$ cat config.mk
export PLATFORM = ihp-sg13g2
export DESIGN_NAME = seg_scan_ctrl
export DESIGN_NICKNAME = d
export VERILOG_FILES = /design/src/rtl/seg_scan_ctrl_pkg.sv /design/src/rtl/seg_scan_timer.sv /design/src/rtl/seg_scan_ctrl.sv
export SDC_FILE = /design/constraint.sdc
export NUM_CORES = 1
export LEC_CHECK = 0
export BUFFER_PORTS_ARGS = -buffer_cell sg13g2_buf_2
export CORE_ASPECT_RATIO = 0.9
export CORE_MARGIN = 22
export CORE_UTILIZATION = 30
export DETAILED_ROUTE_END_ITERATION = 8
export SYNTH_ARGS = -nofsm -noshare
export SYNTH_HDL_FRONTEND = slang
export SYNTH_SLANG_ARGS = --single-unit
$ cat constraint.sdc
create_clock -name clock -period 3.63 [get_ports clock]
set_input_delay 0.363 -clock clock [delete_from_list [all_inputs] [get_ports clock]]
set_output_delay 0.363 -clock clock [all_outputs]
set_load 0.02 [all_outputs]
$ cat src/rtl/seg_scan_ctrl_pkg.sv
// Shared constants and state encoding for the seg_scan_ctrl display scanner.
package seg_scan_ctrl_pkg;

    localparam int unsigned SEG_NUM_DIGITS = 3;
    localparam int unsigned SEG_NIB_W      = 4;

    typedef enum logic {
        StBlank = 1'b0,
        StShow  = 1'b1
    } seg_state_e;

endpackage

$ cat src/rtl/seg_scan_timer.sv
// Slot phase counter: counts 0..phase_len-1 while run is high and clears when the phase ends.
module seg_scan_timer #(
    parameter int unsigned CNT_W = 16
) (
    input  logic             clock,
    input  logic             reset,
    input  logic             run,
    input  logic [CNT_W-1:0] phase_len,
    output logic             phase_done
);

    logic [CNT_W-1:0] cnt_q, cnt_d;

    assign phase_done = (cnt_q == phase_len - CNT_W'(1));

    always_comb begin
        cnt_d = cnt_q;
        if (run) begin
            cnt_d = phase_done ? '0 : cnt_q + CNT_W'(1);
        end
    end

    always_ff @(posedge clock or posedge reset) begin
        if (reset) begin
            cnt_q <= '0;
        end else begin
            cnt_q <= cnt_d;
        end
    end

endmodule

$ cat src/rtl/seg_scan_ctrl.sv
// Time-multiplexed 7-segment scan scheduler with blank gaps and frame-boundary updates.
// Optional feature: define SEG_BLANK_LZ_EN for leading-zero blanking.
module seg_scan_ctrl
    import seg_scan_ctrl_pkg::*;
#(
    parameter int unsigned NUM_DIGITS   = SEG_NUM_DIGITS,
    parameter int unsigned SCAN_DIV     = 50000,
    parameter int unsigned BLANK_CYCLES = 16
) (
    input  logic                            clock,
    input  logic                            reset,
    input  logic                            run,
    input  logic                            wr_valid,
    output logic                            wr_ready,
    input  logic [SEG_NIB_W*NUM_DIGITS-1:0] wr_digits,
    input  logic [NUM_DIGITS-1:0]           wr_dp,
    output logic [SEG_NIB_W-1:0]            display_out,
    output logic                            dp_out,
    output logic [NUM_DIGITS-1:0]           en_out,
    output logic                            frame_start
);

    localparam int unsigned CntW = $clog2(SCAN_DIV);
    localparam int unsigned IdxW = (NUM_DIGITS > 1) ? $clog2(NUM_DIGITS) : 1;
    localparam logic [IdxW-1:0] LastIdx = IdxW'(NUM_DIGITS - 1);

    seg_state_e                           state_q, state_d;
    logic [IdxW-1:0]                      idx_q, idx_d;
    logic [NUM_DIGITS-1:0][SEG_NIB_W-1:0] act_dig_q, act_dig_d, shd_dig_q, shd_dig_d;
    logic [NUM_DIGITS-1:0]                act_dp_q, act_dp_d, shd_dp_q, shd_dp_d;
    logic                                 pending_q, pending_d;
    logic [SEG_NIB_W-1:0]                 display_q, display_d;
    logic                                 dp_q, dp_d;
    logic [NUM_DIGITS-1:0]                en_q, en_d;
    logic                                 frame_start_q, frame_start_d;

    logic [CntW-1:0]       phase_len;
    logic                  phase_done, step, wrap, accept;
    logic [NUM_DIGITS-1:0] suppress;

    assign phase_len = (state_q == StBlank) ? CntW'(BLANK_CYCLES)
                                            : CntW'(SCAN_DIV - BLANK_CYCLES);

    seg_scan_timer #(
        .CNT_W(CntW)
    ) u_timer (
        .clock     (clock),
        .reset     (reset),
        .run       (run),
        .phase_len (phase_len),
        .phase_done(phase_done)
    );

    assign step   = run && phase_done;
    assign wrap   = step && (state_q == StShow) && (idx_q == LastIdx);
    assign accept = wr_valid && !pending_q;

`ifdef SEG_BLANK_LZ_EN
    logic lead_zero;

    // Walk from the most significant digit; a nonzero nibble or a set dp ends suppression.
    always_comb begin
        suppress  = '0;
        lead_zero = 1'b1;
        for (int i = NUM_DIGITS - 1; i >= 1; i--) begin
            lead_zero   = lead_zero && (act_dig_q[i] == '0) && !act_dp_q[i];
            suppress[i] = lead_zero;
        end
    end
`else
    assign suppress = '0;
`endif

    always_comb begin
        state_d       = state_q;
        idx_d         = idx_q;
        act_dig_d     = act_dig_q;
        act_dp_d      = act_dp_q;
        shd_dig_d     = shd_dig_q;
        shd_dp_d      = shd_dp_q;
        pending_d     = pending_q;

        if (step) begin
            if (state_q == StBlank) begin
                state_d = StShow;
            end else begin
                state_d = StBlank;
                idx_d   = (idx_q == LastIdx) ? '0 : idx_q + IdxW'(1);
            end
        end

        // Accept needs pending clear and commit needs it set, so they never collide.
        if (accept) begin
            shd_dig_d = wr_digits;
            shd_dp_d  = wr_dp;
            pending_d = 1'b1;
        end else if (wrap && pending_q) begin
            act_dig_d = shd_dig_q;
            act_dp_d  = shd_dp_q;
            pending_d = 1'b0;
        end

        display_d     = act_dig_q[idx_q];
        dp_d          = act_dp_q[idx_q];
        en_d          = ((state_q == StShow) && !suppress[idx_q])
                        ? (NUM_DIGITS'(1) << idx_q) : '0;
        frame_start_d = wrap;
    end

    always_ff @(posedge clock or posedge reset) begin
        if (reset) begin
            state_q       <= StBlank;
            idx_q         <= '0;
            act_dig_q     <= '0;
            act_dp_q      <= '0;
            shd_dig_q     <= '0;
            shd_dp_q      <= '0;
            pending_q     <= 1'b0;
            display_q     <= '0;
            dp_q          <= 1'b0;
            en_q          <= '0;
            frame_start_q <= 1'b0;
        end else begin
            state_q       <= state_d;
            idx_q         <= idx_d;
            act_dig_q     <= act_dig_d;
            act_dp_q      <= act_dp_d;
            shd_dig_q     <= shd_dig_d;
            shd_dp_q      <= shd_dp_d;
            pending_q     <= pending_d;
            display_q     <= display_d;
            dp_q          <= dp_d;
            en_q          <= en_d;
            frame_start_q <= frame_start_d;
        end
    end

    assign wr_ready    = !pending_q;
    assign display_out = display_q;
    assign dp_out      = dp_q;
    assign en_out      = run ? en_q : '0;
    assign frame_start = frame_start_q;

endmodule
$ cat ihp-sg13g2_excerpts/config.mk
# Some lines of ihp-sg13g2/config.mk
# The design's config.mk overrides what is set with ?=.
export DONT_USE_CELLS += \
sg13g2_lgcp_1 \
sg13g2_sighold \
sg13g2_slgcp_1 \
sg13g2_dfrbp_2
export IO_PLACER_V ?= Metal2
export IO_PLACER_H ?= Metal3
export CORE_MARGIN ?= 17.5
export PLACE_DENSITY ?= 0.65
export MIN_ROUTING_LAYER    ?= Metal2
export MAX_ROUTING_LAYER    ?= Metal5
$ cat ihp-sg13g2_excerpts/tech.lef
# Some lines of ihp-sg13g2/lef/sg13g2_tech.lef
LAYER Metal1
  TYPE ROUTING ;
  DIRECTION HORIZONTAL ;
  PITCH 0.42 ;
  WIDTH 0.16 ;
END Metal1
LAYER Metal2
  TYPE ROUTING ;
  DIRECTION VERTICAL ;
  PITCH 0.48 ;
  WIDTH 0.20 ;
END Metal2
LAYER Metal3
  TYPE ROUTING ;
  DIRECTION HORIZONTAL ;
  PITCH 0.42 ;
  WIDTH 0.20 ;
END Metal3
LAYER Metal4
  TYPE ROUTING ;
  DIRECTION VERTICAL ;
  PITCH 0.48 ;
  WIDTH 0.20 ;
END Metal4
LAYER Metal5
  TYPE ROUTING ;
  DIRECTION HORIZONTAL ;
  PITCH 0.42 ;
  WIDTH 0.20 ;
END Metal5
# Some lines of ihp-sg13g2/lef/sg13g2_stdcell.lef
SITE CoreSite
  CLASS CORE ;
  SIZE 0.48 BY 3.78 ;
END CoreSite
$ cat ihp-sg13g2_excerpts/setRC.tcl
# Some lines of ihp-sg13g2/setRC.tcl
# Resistance in kohm and capacitance in pF, per um of wire. Final timing uses extracted values instead.
set_layer_rc -layer Metal2 -resistance 2.53519E-03 -capacitance 1.69121E-04
set_layer_rc -layer Metal3 -resistance 1.54329E-03 -capacitance 1.82832E-04
set_layer_rc -layer Metal4 -resistance 6.31424E-04 -capacitance 1.66454E-04
set_layer_rc -layer Metal5 -resistance 6.84051E-04 -capacitance 8.57431E-05
set_wire_rc -signal -resistance 2.07259E-03 -capacitance 1.73072E-04
set_wire_rc -clock -resistance 2.48603E-03 -capacitance 1.44812E-04
$ cat ihp-sg13g2_excerpts/cells.lib
/* Parts of the Liberty data used for synthesis and timing (excerpt, values as in the source).
   Cells: for some kinds of gate, the type with the most instances after synthesis of run 1. It also
   covers part of the worst setup path after layout of run 1. Delay tables are given for some arcs
   of that path, cut to the rows and columns near its slews and loads. Where several tables fit an
   arc's edges, the slowest sets its delay; tables that set no delay on this path are left out.
   Other cells, attributes and tables are omitted. */
/* ihp-sg13g2/lib/sg13g2_stdcell_typ_1p20V_25C.lib */
library (sg13g2_stdcell_typ_1p20V_25C) {
  delay_model : table_lookup;
  capacitive_load_unit (1,pf);
  leakage_power_unit : "1pW";
  time_unit : "1ns";
  voltage_unit : "1V";
  nom_temperature : 25;
  nom_voltage : 1.2;
  operating_conditions (sg13g2_stdcell_typ_1p20V_25C) {
    process : 1;
    temperature : 25;
    voltage : 1.2;
  }
  lu_table_template (TIMING_DELAY_7x7ds1) {
    variable_1 : input_net_transition;
    variable_2 : total_output_net_capacitance;
  }
  cell (sg13g2_a21oi_1) {
    area : 9.072;
    cell_leakage_power : 114.477;
    pin (Y) {
      direction : "output";
      function : "!((A1*A2)+B1)";
    }
    pin (A1) {
      direction : "input";
      capacitance : 0.00301392;
      rise_capacitance : 0.00298592;
      fall_capacitance : 0.00304192;
    }
    pin (A2) {
      direction : "input";
      capacitance : 0.00304949;
      rise_capacitance : 0.00309582;
      fall_capacitance : 0.00300316;
    }
    pin (B1) {
      direction : "input";
      capacitance : 0.00287829;
      rise_capacitance : 0.0029488;
      fall_capacitance : 0.00280779;
    }
  }
  cell (sg13g2_and4_1) {
    area : 14.5152;
    pin (X) {
      direction : "output";
      function : "(A*B*C*D)";
      timing () {
        related_pin : "B";
        timing_sense : positive_unate;
        timing_type : combinational;
        cell_rise (TIMING_DELAY_7x7ds1) {
          index_1 ("0.0186, 0.0966, 0.174");
          index_2 ("0.001, 0.0234, 0.039");
          values ( \
            "0.127583, 0.210797, 0.255763", \
            "0.157046, 0.240545, 0.285983", \
            "0.18056, 0.26552, 0.311143" \
          );
        }
      }
      timing () {
        related_pin : "C";
        timing_sense : positive_unate;
        timing_type : combinational;
        cell_rise (TIMING_DELAY_7x7ds1) {
          index_1 ("0.0186, 0.0966");
          index_2 ("0.001, 0.0234, 0.039");
          values ( \
            "0.135677, 0.218892, 0.264012", \
            "0.163985, 0.247489, 0.292928" \
          );
        }
      }
    }
    pin (A) {
      direction : "input";
      capacitance : 0.00236977;
      rise_capacitance : 0.0023564;
      fall_capacitance : 0.00238314;
    }
    pin (B) {
      direction : "input";
      capacitance : 0.00249579;
      rise_capacitance : 0.00253026;
      fall_capacitance : 0.00246131;
    }
    pin (C) {
      direction : "input";
      capacitance : 0.00249119;
      rise_capacitance : 0.00253497;
      fall_capacitance : 0.00244741;
    }
    pin (D) {
      direction : "input";
      capacitance : 0.00249915;
      rise_capacitance : 0.00255237;
      fall_capacitance : 0.00244592;
    }
  }
  cell (sg13g2_buf_1) {
    area : 7.2576;
    pin (X) {
      direction : "output";
      function : "A";
      timing () {
        related_pin : "A";
        timing_sense : positive_unate;
        timing_type : combinational;
        cell_rise (TIMING_DELAY_7x7ds1) {
          index_1 ("0.0966, 0.174");
          index_2 ("0.0234, 0.039, 0.0648");
          values ( \
            "0.149228, 0.192875, 0.26469", \
            "0.170779, 0.214343, 0.286279" \
          );
        }
      }
    }
    pin (A) {
      direction : "input";
      capacitance : 0.00226339;
      rise_capacitance : 0.00229273;
      fall_capacitance : 0.00223405;
    }
  }
  cell (sg13g2_dfrbpq_1) {
    area : 48.9888;
    cell_leakage_power : 510.516;
    pin (Q) {
      direction : "output";
      function : "IQ";
      timing () {
        related_pin : "CLK";
        timing_sense : non_unate;
        timing_type : rising_edge;
        cell_rise (TIMING_DELAY_7x7ds1) {
          index_1 ("0.0186, 0.0966");
          index_2 ("0.001, 0.0234");
          values ( \
            "0.156312, 0.221556", \
            "0.193883, 0.259702" \
          );
        }
      }
    }
    pin (CLK) {
      direction : "input";
      capacitance : 0.00276968;
      rise_capacitance : 0.00296935;
      fall_capacitance : 0.00253673;
    }
    pin (D) {
      direction : "input";
      capacitance : 0.00141962;
      rise_capacitance : 0.00140953;
      fall_capacitance : 0.00142972;
    }
    pin (RESET_B) {
      direction : "input";
      capacitance : 0.00508666;
      rise_capacitance : 0.00509659;
      fall_capacitance : 0.00507838;
    }
    ff (IQ,IQN) {
      clear : "RESET_B'";
      clocked_on : "CLK";
      next_state : "D";
    }
  }
  cell (sg13g2_mux2_1) {
    area : 18.144;
    cell_leakage_power : 246.339;
    pin (X) {
      direction : "output";
      function : "(!S*A0)+(S*A1)";
    }
    pin (A0) {
      direction : "input";
      capacitance : 0.00278055;
      rise_capacitance : 0.00282301;
      fall_capacitance : 0.00273808;
    }
    pin (A1) {
      direction : "input";
      capacitance : 0.00288461;
      rise_capacitance : 0.0029269;
      fall_capacitance : 0.00284232;
    }
    pin (S) {
      direction : "input";
      capacitance : 0.00505031;
      rise_capacitance : 0.00509659;
      fall_capacitance : 0.00500403;
    }
  }
  cell (sg13g2_mux2_2) {
    area : 19.9584;
    pin (X) {
      direction : "output";
      function : "(!S*A0)+(S*A1)";
      timing () {
        related_pin : "S";
        timing_sense : negative_unate;
        timing_type : combinational;
        when : "(A0 * !A1)";
        cell_fall (TIMING_DELAY_7x7ds1) {
          index_1 ("0.174, 0.3294");
          index_2 ("0.001, 0.0468");
          values ( \
            "0.214624, 0.293276", \
            "0.245266, 0.323874" \
          );
        }
      }
    }
    pin (A0) {
      direction : "input";
      capacitance : 0.00277208;
      rise_capacitance : 0.00281155;
      fall_capacitance : 0.0027326;
    }
    pin (A1) {
      direction : "input";
      capacitance : 0.00287527;
      rise_capacitance : 0.00291488;
      fall_capacitance : 0.00283566;
    }
    pin (S) {
      direction : "input";
      capacitance : 0.00504218;
      rise_capacitance : 0.0050886;
      fall_capacitance : 0.00499575;
    }
  }
  cell (sg13g2_nand2_1) {
    area : 7.2576;
    cell_leakage_power : 81.2456;
    pin (Y) {
      direction : "output";
      function : "!(A*B)";
    }
    pin (A) {
      direction : "input";
      capacitance : 0.00288593;
      rise_capacitance : 0.00292764;
      fall_capacitance : 0.00284422;
    }
    pin (B) {
      direction : "input";
      capacitance : 0.00297812;
      rise_capacitance : 0.00309603;
      fall_capacitance : 0.0028602;
    }
  }
  cell (sg13g2_o21ai_1) {
    area : 9.072;
    cell_leakage_power : 126.64;
    pin (Y) {
      direction : "output";
      function : "!((A1+A2)*B1)";
    }
    pin (A1) {
      direction : "input";
      capacitance : 0.00337155;
      rise_capacitance : 0.00346418;
      fall_capacitance : 0.00327892;
    }
    pin (A2) {
      direction : "input";
      capacitance : 0.0033406;
      rise_capacitance : 0.00352754;
      fall_capacitance : 0.00315366;
    }
    pin (B1) {
      direction : "input";
      capacitance : 0.00320963;
      rise_capacitance : 0.00329962;
      fall_capacitance : 0.00311964;
    }
  }
}
* Use of the excerpt's cells after synthesis of run 1
** Instances and area
- dfrbpq_1 :: count 59, area of all instances 2890.3 um2
- mux2_1 :: count 26, area of all instances 471.7 um2
- nand2_1 :: count 11, area of all instances 79.8 um2
- a21oi_1 :: count 9, area of all instances 81.6 um2
- o21ai_1 :: count 9, area of all instances 81.6 um2
- mux2_2 :: count 6, area of all instances 119.8 um2
- and4_1 :: count 6, area of all instances 87.1 um2
- buf_1 :: count 4, area of all instances 29.0 um2
- types not in the excerpt (17) :: count 63, area of all instances 714.9 um2
- all cells :: count 193, area of all instances 4556.0 um2

* Worst setup path after layout of run 1, arc by arc
Extracted parasitics: loads include the wires, and delays are computed at the effective capacitance, not at the whole load.
** Launch
- Kind :: register to register
- Launch clock arrival :: 0.3275 ns
** Arcs
- dfrbpq_1 :: timing arc CLK -> Q, edge in and out rise -> rise, input wire delay 0.0000 ns, input transition 0.0304 ns, fanout 3, load capacitance 0.0138 pF, arc delay 0.1991 ns
- and4_1 :: timing arc C -> X, edge in and out rise -> rise, input wire delay 0.0001 ns, input transition 0.0644 ns, fanout 8, load capacitance 0.0377 pF, arc delay 0.2767 ns
- and4_1 :: timing arc B -> X, edge in and out rise -> rise, input wire delay 0.0010 ns, input transition 0.1682 ns, fanout 2, load capacitance 0.0080 pF, arc delay 0.2051 ns
- and4_1 :: timing arc B -> X, edge in and out rise -> rise, input wire delay 0.0001 ns, input transition 0.0576 ns, fanout 5, load capacitance 0.0310 pF, arc delay 0.2474 ns
- buf_1 :: timing arc A -> X, edge in and out rise -> rise, input wire delay 0.0003 ns, input transition 0.1424 ns, fanout 5, load capacitance 0.0271 pF, arc delay 0.1722 ns
- buf_1 :: timing arc A -> X, edge in and out rise -> rise, input wire delay 0.0002 ns, input transition 0.1169 ns, fanout 8, load capacitance 0.0497 pF, arc delay 0.2279 ns
- mux2_2 :: timing arc S -> X, edge in and out rise -> fall, input wire delay 0.0002 ns, input transition 0.2072 ns, fanout 1, load capacitance 0.0019 pF, arc delay 0.2227 ns
** At the end point
- Data arrival time :: 1.8804 ns
- Data required time :: 3.8416 ns
- Slack :: 1.9612 ns

==> results of run 1 <==
==> final cells by class <==
type | instances | area, µm²
fill | 908 | 9490
sequential | 59 | 2890
multi-input combinational | 122 | 1520
clock buffer | 17 | 392
timing repair buffer | 42 | 356
clock inverter | 5 | 27.2
inverter | 5 | 27.2
==> report_power, final <==
group / total [mW] / internal (mW) / switching [mW]
registers: 0.964 / 0.934 / 0.0307
clock network: 0.515 / 0.335 / 0.179
logic: 0.0543 / 0.0296 / 0.0247
total: 1.53 / 1.30 / 0.235
==> state kept, by name (all words and copies together), names as in the netlist, 2 cells and up <==
name / count
act_dig_q: 12
act_dp_q: 3
display_out: 4
en_q: 3
idx_q: 2
shd_dig_q: 12
shd_dp_q: 3
u_timer.cnt_q: 16
==> cells in the final DEF, fill, tap and decap left out, types with 4 or more instances in the layout <==
| cell | Yosys | layout |
|---|---|---|
| inv_1 | 5 | 10 |
| buf_2 | 0 | 28 |
| and4_1 | 6 | 6 |
| xnor2_1 | 8 | 8 |
| and2_1 | 6 | 6 |
| o21ai_1 | 9 | 9 |
| a21oi_1 | 9 | 9 |
| buf_1 | 4 | 14 |
| dfrbpq_1 | 59 | 59 |
| nand3_1 | 4 | 4 |
| nor2_1 | 9 | 9 |
| buf_8 | 2 | 16 |
| nand4_1 | 4 | 4 |
| mux2_1 | 26 | 26 |
| nor2b_1 | 8 | 8 |
| nand2_1 | 11 | 11 |
| xor2_1 | 6 | 6 |
| mux2_2 | 6 | 6 |
==> cells in the mapped netlist <==
library cell,count,area (µm²)
and4_1,6,87.1
xor2_1,6,87.1
nor4_1,1,10.9
nand3_1,4,36.3
or2_1,1,9.07
nand4_1,4,43.5
xnor2_1,8,116
or3_1,2,25.4
buf_16,1,45.4
nor2b_1,8,72.6
a21oi_1,9,81.6
inv_1,5,27.2
buf_8,2,47.2
o21ai_1,9,81.6
and3_1,2,25.4
nor2_1,9,65.3
mux2_2,6,120
nor4_2,1,21.8
nor3_1,2,18.1
buf_1,4,29.0
mux2_1,26,472
and2_1,6,54.4
nand2b_1,1,9.07
nand2_1,11,79.8
dfrbpq_1,59,2890
==> worst max-delay path: cells and delay by family, from the launching register on <==
family	cells	cell delay, ns
flip-flops	1	0.20
buffers and inverters	2	0.40
multiplexers	1	0.22
AND/OR/NAND/NOR	3	0.74
==> routing by layer <==
metal,vias up,share of wire,track usage
Metal2,640,0.52,0.0822
Metal1,827,-,-
Metal5,-,0,0
Metal4,0,0.0083,0
Metal3,8,0.47,0.0594
==> how the worst min path moves through the flow <==
stage | from | to | slack, ns | depth (start not counted)
global route | wr_digits[0] | shd_dig_q[0]$_DFFE_PP0P_ | 0.19 | 2
finish | wr_digits[2] | shd_dig_q[2]$_DFFE_PP0P_ | 0.22 | 2
floorplan | u_timer.cnt_q[2]$_DFFE_PP0P_ | u_timer.cnt_q[2]$_DFFE_PP0P_ | 0.26 | 1
global placement | act_dig_q[4]$_DFFE_PP0P_ | display_out[0]$_DFF_PP0_ | 0.28 | 2
CTS | wr_digits[2] | shd_dig_q[2]$_DFFE_PP0P_ | 0.21 | 2
detailed placement | act_dig_q[4]$_DFFE_PP0P_ | display_out[0]$_DFF_PP0_ | 0.28 | 2
==> stage by stage <==
stage	area (µm²)	setup slack, ns	std cells
after floorplan	4560	2.02	193
after global placement	4790	1.72	228
after detailed placement	4790	1.68	228
after CTS	5210	1.93	250
after global routing	5210	1.84	250
final	5210	1.96	250
==> kinds of logic after synthesis <==
family,count (synthesis)
compound gates,18
xor+xnor,14
buf+inv,12
mux,32
flops,59
simple gates,58
==> reports/metrics.yaml, run 1 <==
floorplanning:
  io_pins: 29
  taps: 0
  die_area_um2: 28000
  die_x_um: 174
  coreArea_um2: 14700
  die_y_um: 161
  placementRows: 30
  start_util: 0.310
drt:
  wl_per_cell_um: 26.3
  wl_metal3_mm: 3.10
  drc_errors: 0
  wl_metal4_um: 55
  firstDrtPassIters: 4
  drtAntennaViolNets: 0
  vias: 1475
  drt_iter0_drc: 58
  totalWireLength_mm: 6.59
  routed_via_density: 5.90
  drt-metal2-wl_mm: 3.44
hold_path:
  hold_path.class: "input pin to flop"
global_routing:
  grt_overflow: 0
  grt_pass1_vias: 1616
  grt_use_total: 0.0348
  grt_max_degree: 17
  grt_pass1_wl_mm: 10.4
  antenna_found_initial: 0
timing:
  period_minus_slack_ns: 1.67
  max_freq_mhz: 599
  maxSlewViolCount: 0
  hold_viol: 0
  worst_pin_slew_ns: 0.503
  max_slew_margin: 0.799
  whs_ns: 0.222
  skew_ns: 0.00366
  drv_fanout: 1
  setup_viol: 0
  rsz0062_at_grt: "false"
  setup_tns_ns: 0
  period_share: 0.460
run_status:
  status: "finished, violations left"
  violations: "fanout limit"
logic_synthesis:
  synthCells: 193
  ys_seq_elements: 59
  synth_nets: 212
  synthMuxAreaShare: 0.130
  ys_warn_count: 1
  synth-xor-area-share: 0.0446
  synth_area_per_cell_um2: 23.6
  synth-simple-area-share: 0.123
  synth_cell_types: 25
  synthesis.area_um2: 4560
  synth_compound_area_frac: 0.0358
  ys_seq_area_frac: 0.634
  synth_comb_area_leader: "multiplexers"
clocking:
  cts_setup_buffers: 0
  clock_latency_ns: 0.33
  htree_levels: 4
  hold_buffers: 0
  clock-sinks: 59
  cts_resized: 0
  clk_pin_slew_ns: 0.03
  root_buffer: "buf_4"
  clockBufferDepth: 2
  numCtsBuffers: 17
  cts_tree: "built"
pwr:
  ir_drop_mv: 3.33
  power.total_mw: 1.53
  leakage_nw: 625
  p_per_area_nw_per_um2: 294
placed_design:
  hpwl_mm: 5.00
  portBuffers: 28
  gp_congestion: 0.478
critical_path:
  reg2reg_from: "u_timer.cnt_q[1]$_DFFE_PP0P_"
  endpoint: "act_dp_q[1]$_DFFE_PP0P_"
  slowest_stage: "and4_1"
  reg2reg_depth: 6
  crit_top_cell: "and4_1"
  worstPathMaxFanout: 8
  crit_path_start_kind: "flop"
  path_cells: "and4_1 > and4_1 > and4_1 > buf_1 > buf_1 > mux2_2"
  crit_required_ns: 3.84
  critical_path_class: "flop to flop"
  reg2reg_to: "act_dp_q[1]$_DFFE_PP0P_"
  r2r_slack_ns: 1.96
  setup.worst_path.end_class: "flop"
  cpPeakStageDelay_ns: 0.28
  critPathArrivalTime_ns: 1.88
  cp-startpoint: "u_timer.cnt_q[1]$_DFFE_PP0P_"
layout:
  diodes: 0
  final_nets: 266
  area_growth_syn_to_layout_pct: 14.3
  final_util: 0.354
  drive_gt1_frac: 0.208
flow_run:
  maxCapViolations: 0
(Power assumes the default switching activity.)
==> inputs of run 2 (changes only) <==
==> constraint.sdc (replaced) <==
create_clock -name clock -period 1.65 [get_ports clock]
set_input_delay 0.165 -clock clock [delete_from_list [all_inputs] [get_ports clock]]
set_output_delay 0.165 -clock clock [all_outputs]
set_load 0.02 [all_outputs]
==> reports/metrics.yaml, run 2 (synthesis gave the netlist of run 1 again) <==
clocking:
  clockBufferDepth: 2
  numCtsBuffers: 17
  htree_levels: 4
  cts_tree: "built"
  clock_latency_ns: 0.33
  clock-sinks: 59
  cts_resized: 0
  clk_pin_slew_ns: 0.03
  root_buffer: "buf_4"
global_routing:
  antenna_found_initial: 0
  grt_use_total: 0.0360
  grt_pass1_wl_mm: 10.7
  grt_max_degree: 17
  grt_pass1_vias: 1669
  grt_overflow: 0
drt:
  drt_iter0_drc: 76
  totalWireLength_mm: 6.72
  drc_errors: 0
  wl_per_cell_um: 25.7
  routed_via_density: 5.77
  vias: 1505
  drtAntennaViolNets: 0
  firstDrtPassIters: 4
pwr:
  p_per_area_nw_per_um2: 633
  ir_drop_mv: 4.30
  leakage_nw: 614
timing:
  setup_slack_ns: 0.254
  drv_fanout: 1
  max_slew_margin: 0.853
  skew_ns: 0.00425
  setup_tns_ns: 0
  max_freq_mhz: 716
  setup_viol: 0
  rsz0062_at_grt: "false"
  whs_ns: 0.0251
  period_share: 0.846
  worst_pin_slew_ns: 0.368
  maxSlewViolCount: 0
  hold_viol: 0
  period_minus_slack_ns: 1.40
placed_design:
  portBuffers: 28
  hpwl_mm: 4.99
  gp_congestion: 0.479
  place_area_um2: 4820
  pre_cts_slack_ns: 0.190
run_status:
  violations: "fanout limit"
  status: "finished, violations left"
critical_path:
  slowest_stage: "and4_1"
  crit_path_start_kind: "flop"
  setup.worst_path.end_class: "flop"
  crit_required_ns: 1.86
  critical_path_class: "flop to flop"
  reg2reg_from: "u_timer.cnt_q[1]$_DFFE_PP0P_"
  cpPeakStageDelay_ns: 0.27
  r2r_slack_ns: 0.25
  reg2reg_depth: 5
  reg2reg_to: "act_dp_q[1]$_DFFE_PP0P_"
  critPathArrivalTime_ns: 1.61
  worstPathMaxFanout: 8
  path_cells: "and4_1 > and4_1 > and4_1 > buf_2 > mux2_2"
  crit_top_cell: "and4_1"
floorplanning:
  start_util: 0.310
  taps: 0
  die_y_um: 161
  coreArea_um2: 14700
  placementRows: 30
  io_pins: 29
  die_x_um: 174
  die_area_um2: 28000
hold_path:
  min_delay_path_depth: 2
  hold_path_end: "shd_dig_q[2]$_DFFE_PP0P_"
  hold_start: "wr_digits[2]"
  hold_path.class: "input pin to flop"
layout:
  final_nets: 277
  top_register: "u_timer.cnt_q"
  design_area_um2: 5350
  largestRegisters: "u_timer.cnt_q: 16 flops, act_dig_q: 12 flops, shd_dig_q: 12 flops"
  final_common_cell: "dfrbpq_1"
  area_growth_syn_to_layout_pct: 17.5
  drive_gt1_frac: 0.203
  filler_cell_count: 921
  largest_reg_flops: 16
  layout_common_cells: "dfrbpq_1, buf_2, mux2_1"
  diodes: 0
flow_run:
  maxCapViolations: 0
==> run 2: critical path: cells and delay by family (launching register included) <==
kind / cells / cell delay [ns]
muxes: 1 / 0.20
buffers and inverters: 1 / 0.20
and+or+nand+nor: 3 / 0.68
DFF: 1 / 0.20
==> run 2: stage by stage <==
stage | std cells | util | total power, mW
after floorplan | 193 | - | 2.22
after global placement | 232 | 0.328 | 2.26
after detailed placement | 232 | 0.328 | 2.26
after CTS | 254 | 0.357 | 3.40
after global routing | 261 | 0.364 | 3.51
final | 261 | 0.364 | 3.39
==> run 2: layer usage <==
layer | part of all wire | up-vias | track usage | wire length, µm
Metal1 | - | 849 | - | -
Metal2 | 0.54 | 647 | 0.0865 | 3660
Metal3 | 0.45 | 9 | 0.0604 | 3000
Metal4 | 0.0080 | 0 | 0 | 54
Metal5 | 0 | - | 0 | 0
==> run 2: worst max path at each step <==
stage	startpoint	endpoint	slack [ns]	cells after the start
after floorplan	reset	act_dig_q[0]$_DFFE_PP0P_	0.24	1
after global placement	run	act_dp_q[1]$_DFFE_PP0P_	0.23	6
after detailed placement	run	act_dp_q[1]$_DFFE_PP0P_	0.19	6
after CTS	u_timer.cnt_q[1]$_DFFE_PP0P_	act_dp_q[0]$_DFFE_PP0P_	0.23	5
after global routing	u_timer.cnt_q[1]$_DFFE_PP0P_	act_dp_q[0]$_DFFE_PP0P_	0.17	5
final	u_timer.cnt_q[1]$_DFFE_PP0P_	act_dp_q[1]$_DFFE_PP0P_	0.25	5
==> run 2: report_power, final <==
group          internal (mW)  switching (mW)
logic                 0.0756          0.0544
clock network          0.737           0.398
registers               2.05          0.0680
==> run 2: cell type report <==
cell class / instances / area [µm²] / area share
clock buffers: 17 / 392 / 0.0732
multi-input cells: 122 / 1520 / 0.283
clock inverters: 5 / 27.2 / 0.00508
inverters: 5 / 27.2 / 0.00508
repair buffers: 53 / 501 / 0.0935
flip-flops and latches: 59 / 2890 / 0.540
==> run 2: timing repair <==
| action | in CTS | in global routing |
|---|---|---|
| hold buffers | 0 | 7 |
| setup buffers | 0 | 0 |
| endpoints found under the hold margin | 0 | 7 |
==> inputs of run 3 (changes only) <==
==> constraint.sdc (replaced) <==
create_clock -name clock -period 1.2 [get_ports clock]
set_input_delay 0.12 -clock clock [delete_from_list [all_inputs] [get_ports clock]]
set_output_delay 0.12 -clock clock [all_outputs]
set_load 0.02 [all_outputs]
==> reports/metrics.yaml, run 3 (synthesis gave the netlist of run 1 again) <==
run_status:
  status: "finished, violations left"
  violations: "fanout limit"
timing:
  maxSlewViolCount: 0
  max_freq_mhz: 866
  skew_ns: 0.00229
  worst_pin_slew_ns: 0.263
  setup_viol: 0
  setup_slack_ns: 0.0451
  max_slew_margin: 0.895
  period_share: 0.962
  hold_viol: 0
  period_minus_slack_ns: 1.15
  drv_fanout: 1
floorplanning:
  coreArea_um2: 14700
  placementRows: 30
  start_util: 0.310
  die_area_um2: 28000
  io_pins: 29
  taps: 0
  die_x_um: 174
  die_y_um: 161
clocking:
  htree_levels: 4
  clockBufferDepth: 2
  clock-sinks: 59
  root_buffer: "buf_4"
  cts_tree: "built"
  clock_latency_ns: 0.32
  clk_pin_slew_ns: 0.03
  numCtsBuffers: 17
drt:
  wl_metal4_um: 52
  drt_iter0_drc: 63
  routed_via_density: 5.58
  wl_metal3_mm: 3.34
  wl_per_cell_um: 23.1
  totalWireLength_mm: 6.77
  drt-metal2-wl_mm: 3.38
  firstDrtPassIters: 4
  vias: 1635
  drtAntennaViolNets: 0
  drc_errors: 0
layout:
  final_common_cell: "dfrbpq_1"
  diodes: 0
  layout_common_cells: "dfrbpq_1, buf_1, buf_2"
  filler_cell_count: 885
  top_register: "u_timer.cnt_q"
  drive_gt1_frac: 0.208
  instances_no_fill: 293
  final_nets: 309
  largest_reg_flops: 16
  final_util: 0.390
  largestRegisters: "u_timer.cnt_q: 16 flops, act_dig_q: 12 flops, shd_dig_q: 12 flops"
  area_growth_syn_to_layout_pct: 25.8
global_routing:
  grt_pass1_vias: 1879
  grt_pass1_wl_mm: 11.1
  grt_max_degree: 17
  grt_use_total: 0.0359
  antenna_found_initial: 0
  grt_overflow: 0
critical_path:
  endpoint: "act_dig_q[7]$_DFFE_PP0P_"
  critPathArrivalTime_ns: 1.36
  worstPathMaxFanout: 8
  crit_required_ns: 1.40
  reg2reg_to: "act_dig_q[7]$_DFFE_PP0P_"
  setup.worst_path.end_class: "flop"
  cp-startpoint: "u_timer.cnt_q[15]$_DFFE_PP0P_"
  reg2reg_depth: 5
  r2r_slack_ns: 0.05
  crit_path_start_kind: "flop"
  critical_path_class: "flop to flop"
  reg2reg_from: "u_timer.cnt_q[15]$_DFFE_PP0P_"
placed_design:
  pre_cts_slack_ns: 0.00200
  gp_congestion: 0.480
  portBuffers: 28
  dp.cells: 253
  hpwl_mm: 5.10
pwr:
  p_per_area_nw_per_um2: 822
  power.total_mw: 4.71
  leakage_nw: 602
  ir_drop_mv: 8.25
flow_run:
  maxCapViolations: 0
hold_path:
  hold_path.class: "input pin to flop"
[run 3: timing repair]
| action | 4_1_cts | 5_1_grt |
|---|---|---|
| pin swaps | 0 | 4 |
| setup buffers | 0 | 2 |
| setup endpoints to repair | 7 | 14 |
| hold buffers | 16 | 0 |
| gates resized for setup | 1 | 3 |
| hold endpoints to repair | 16 | 0 |
[run 3: stage by stage]
| step | TNS, ns | area [µm²] | hold slack, ns |
|---|---|---|---|
| floorplan | 0 | 4560 | 0.193 |
| global placement | 0 | 5020 | 0.274 |
| detailed placement | 0 | 5020 | 0.277 |
| CTS | 0 | 5700 | 0.0696 |
| global route | -0.00529 | 5730 | 0.0799 |
| finish | 0 | 5730 | 0.0744 |
[run 3: how the worst min path moves through the flow]
stage,start,cells after the start,to
finish,run,3,u_timer.cnt_q[0]$_DFFE_PP0P_
global route,reset,2,state_q$_DFFE_PP0P_
CTS,run,3,u_timer.cnt_q[0]$_DFFE_PP0P_
detailed placement,act_dig_q[6]$_DFFE_PP0P_,2,display_out[2]$_DFF_PP0_
global placement,u_timer.cnt_q[2]$_DFFE_PP0P_,1,u_timer.cnt_q[2]$_DFFE_PP0P_
floorplan,run,1,u_timer.cnt_q[0]$_DFFE_PP0P_
[run 3: power by group]
part | switching [mW] | internal (mW)
sequential | 0.0497 | 2.82
clock | 0.536 | 1.01
combinational | 0.132 | 0.155
[run 3: area by class of cell]
cell class	instances	area, µm²	area share
multi-input cells	122	1520	0.265
flip-flops and latches	59	2890	0.504
clock inverters	5	27.2	0.00475
repair buffers	85	875	0.153
clock buffers	17	392	0.0684
inverters	5	29.0	0.00506
[run 3: worst max-delay path, cell delays in order, from the launching register on]
cell and delay [ns]:
dfrbpq_1 0.18, and4_1 0.19, and3_1 0.16, and4_2 0.23, buf_8 0.11, mux2_2 0.18
[run 3: routing by layer]
metal / GRT usage / up-vias / part of all wire
Metal1: - / 915 / -
Metal2: 0.0809 / 708 / 0.50
Metal3: 0.0643 / 12 / 0.49
Metal4: 0 / 0 / 0.0077
Metal5: 0 / - / 0
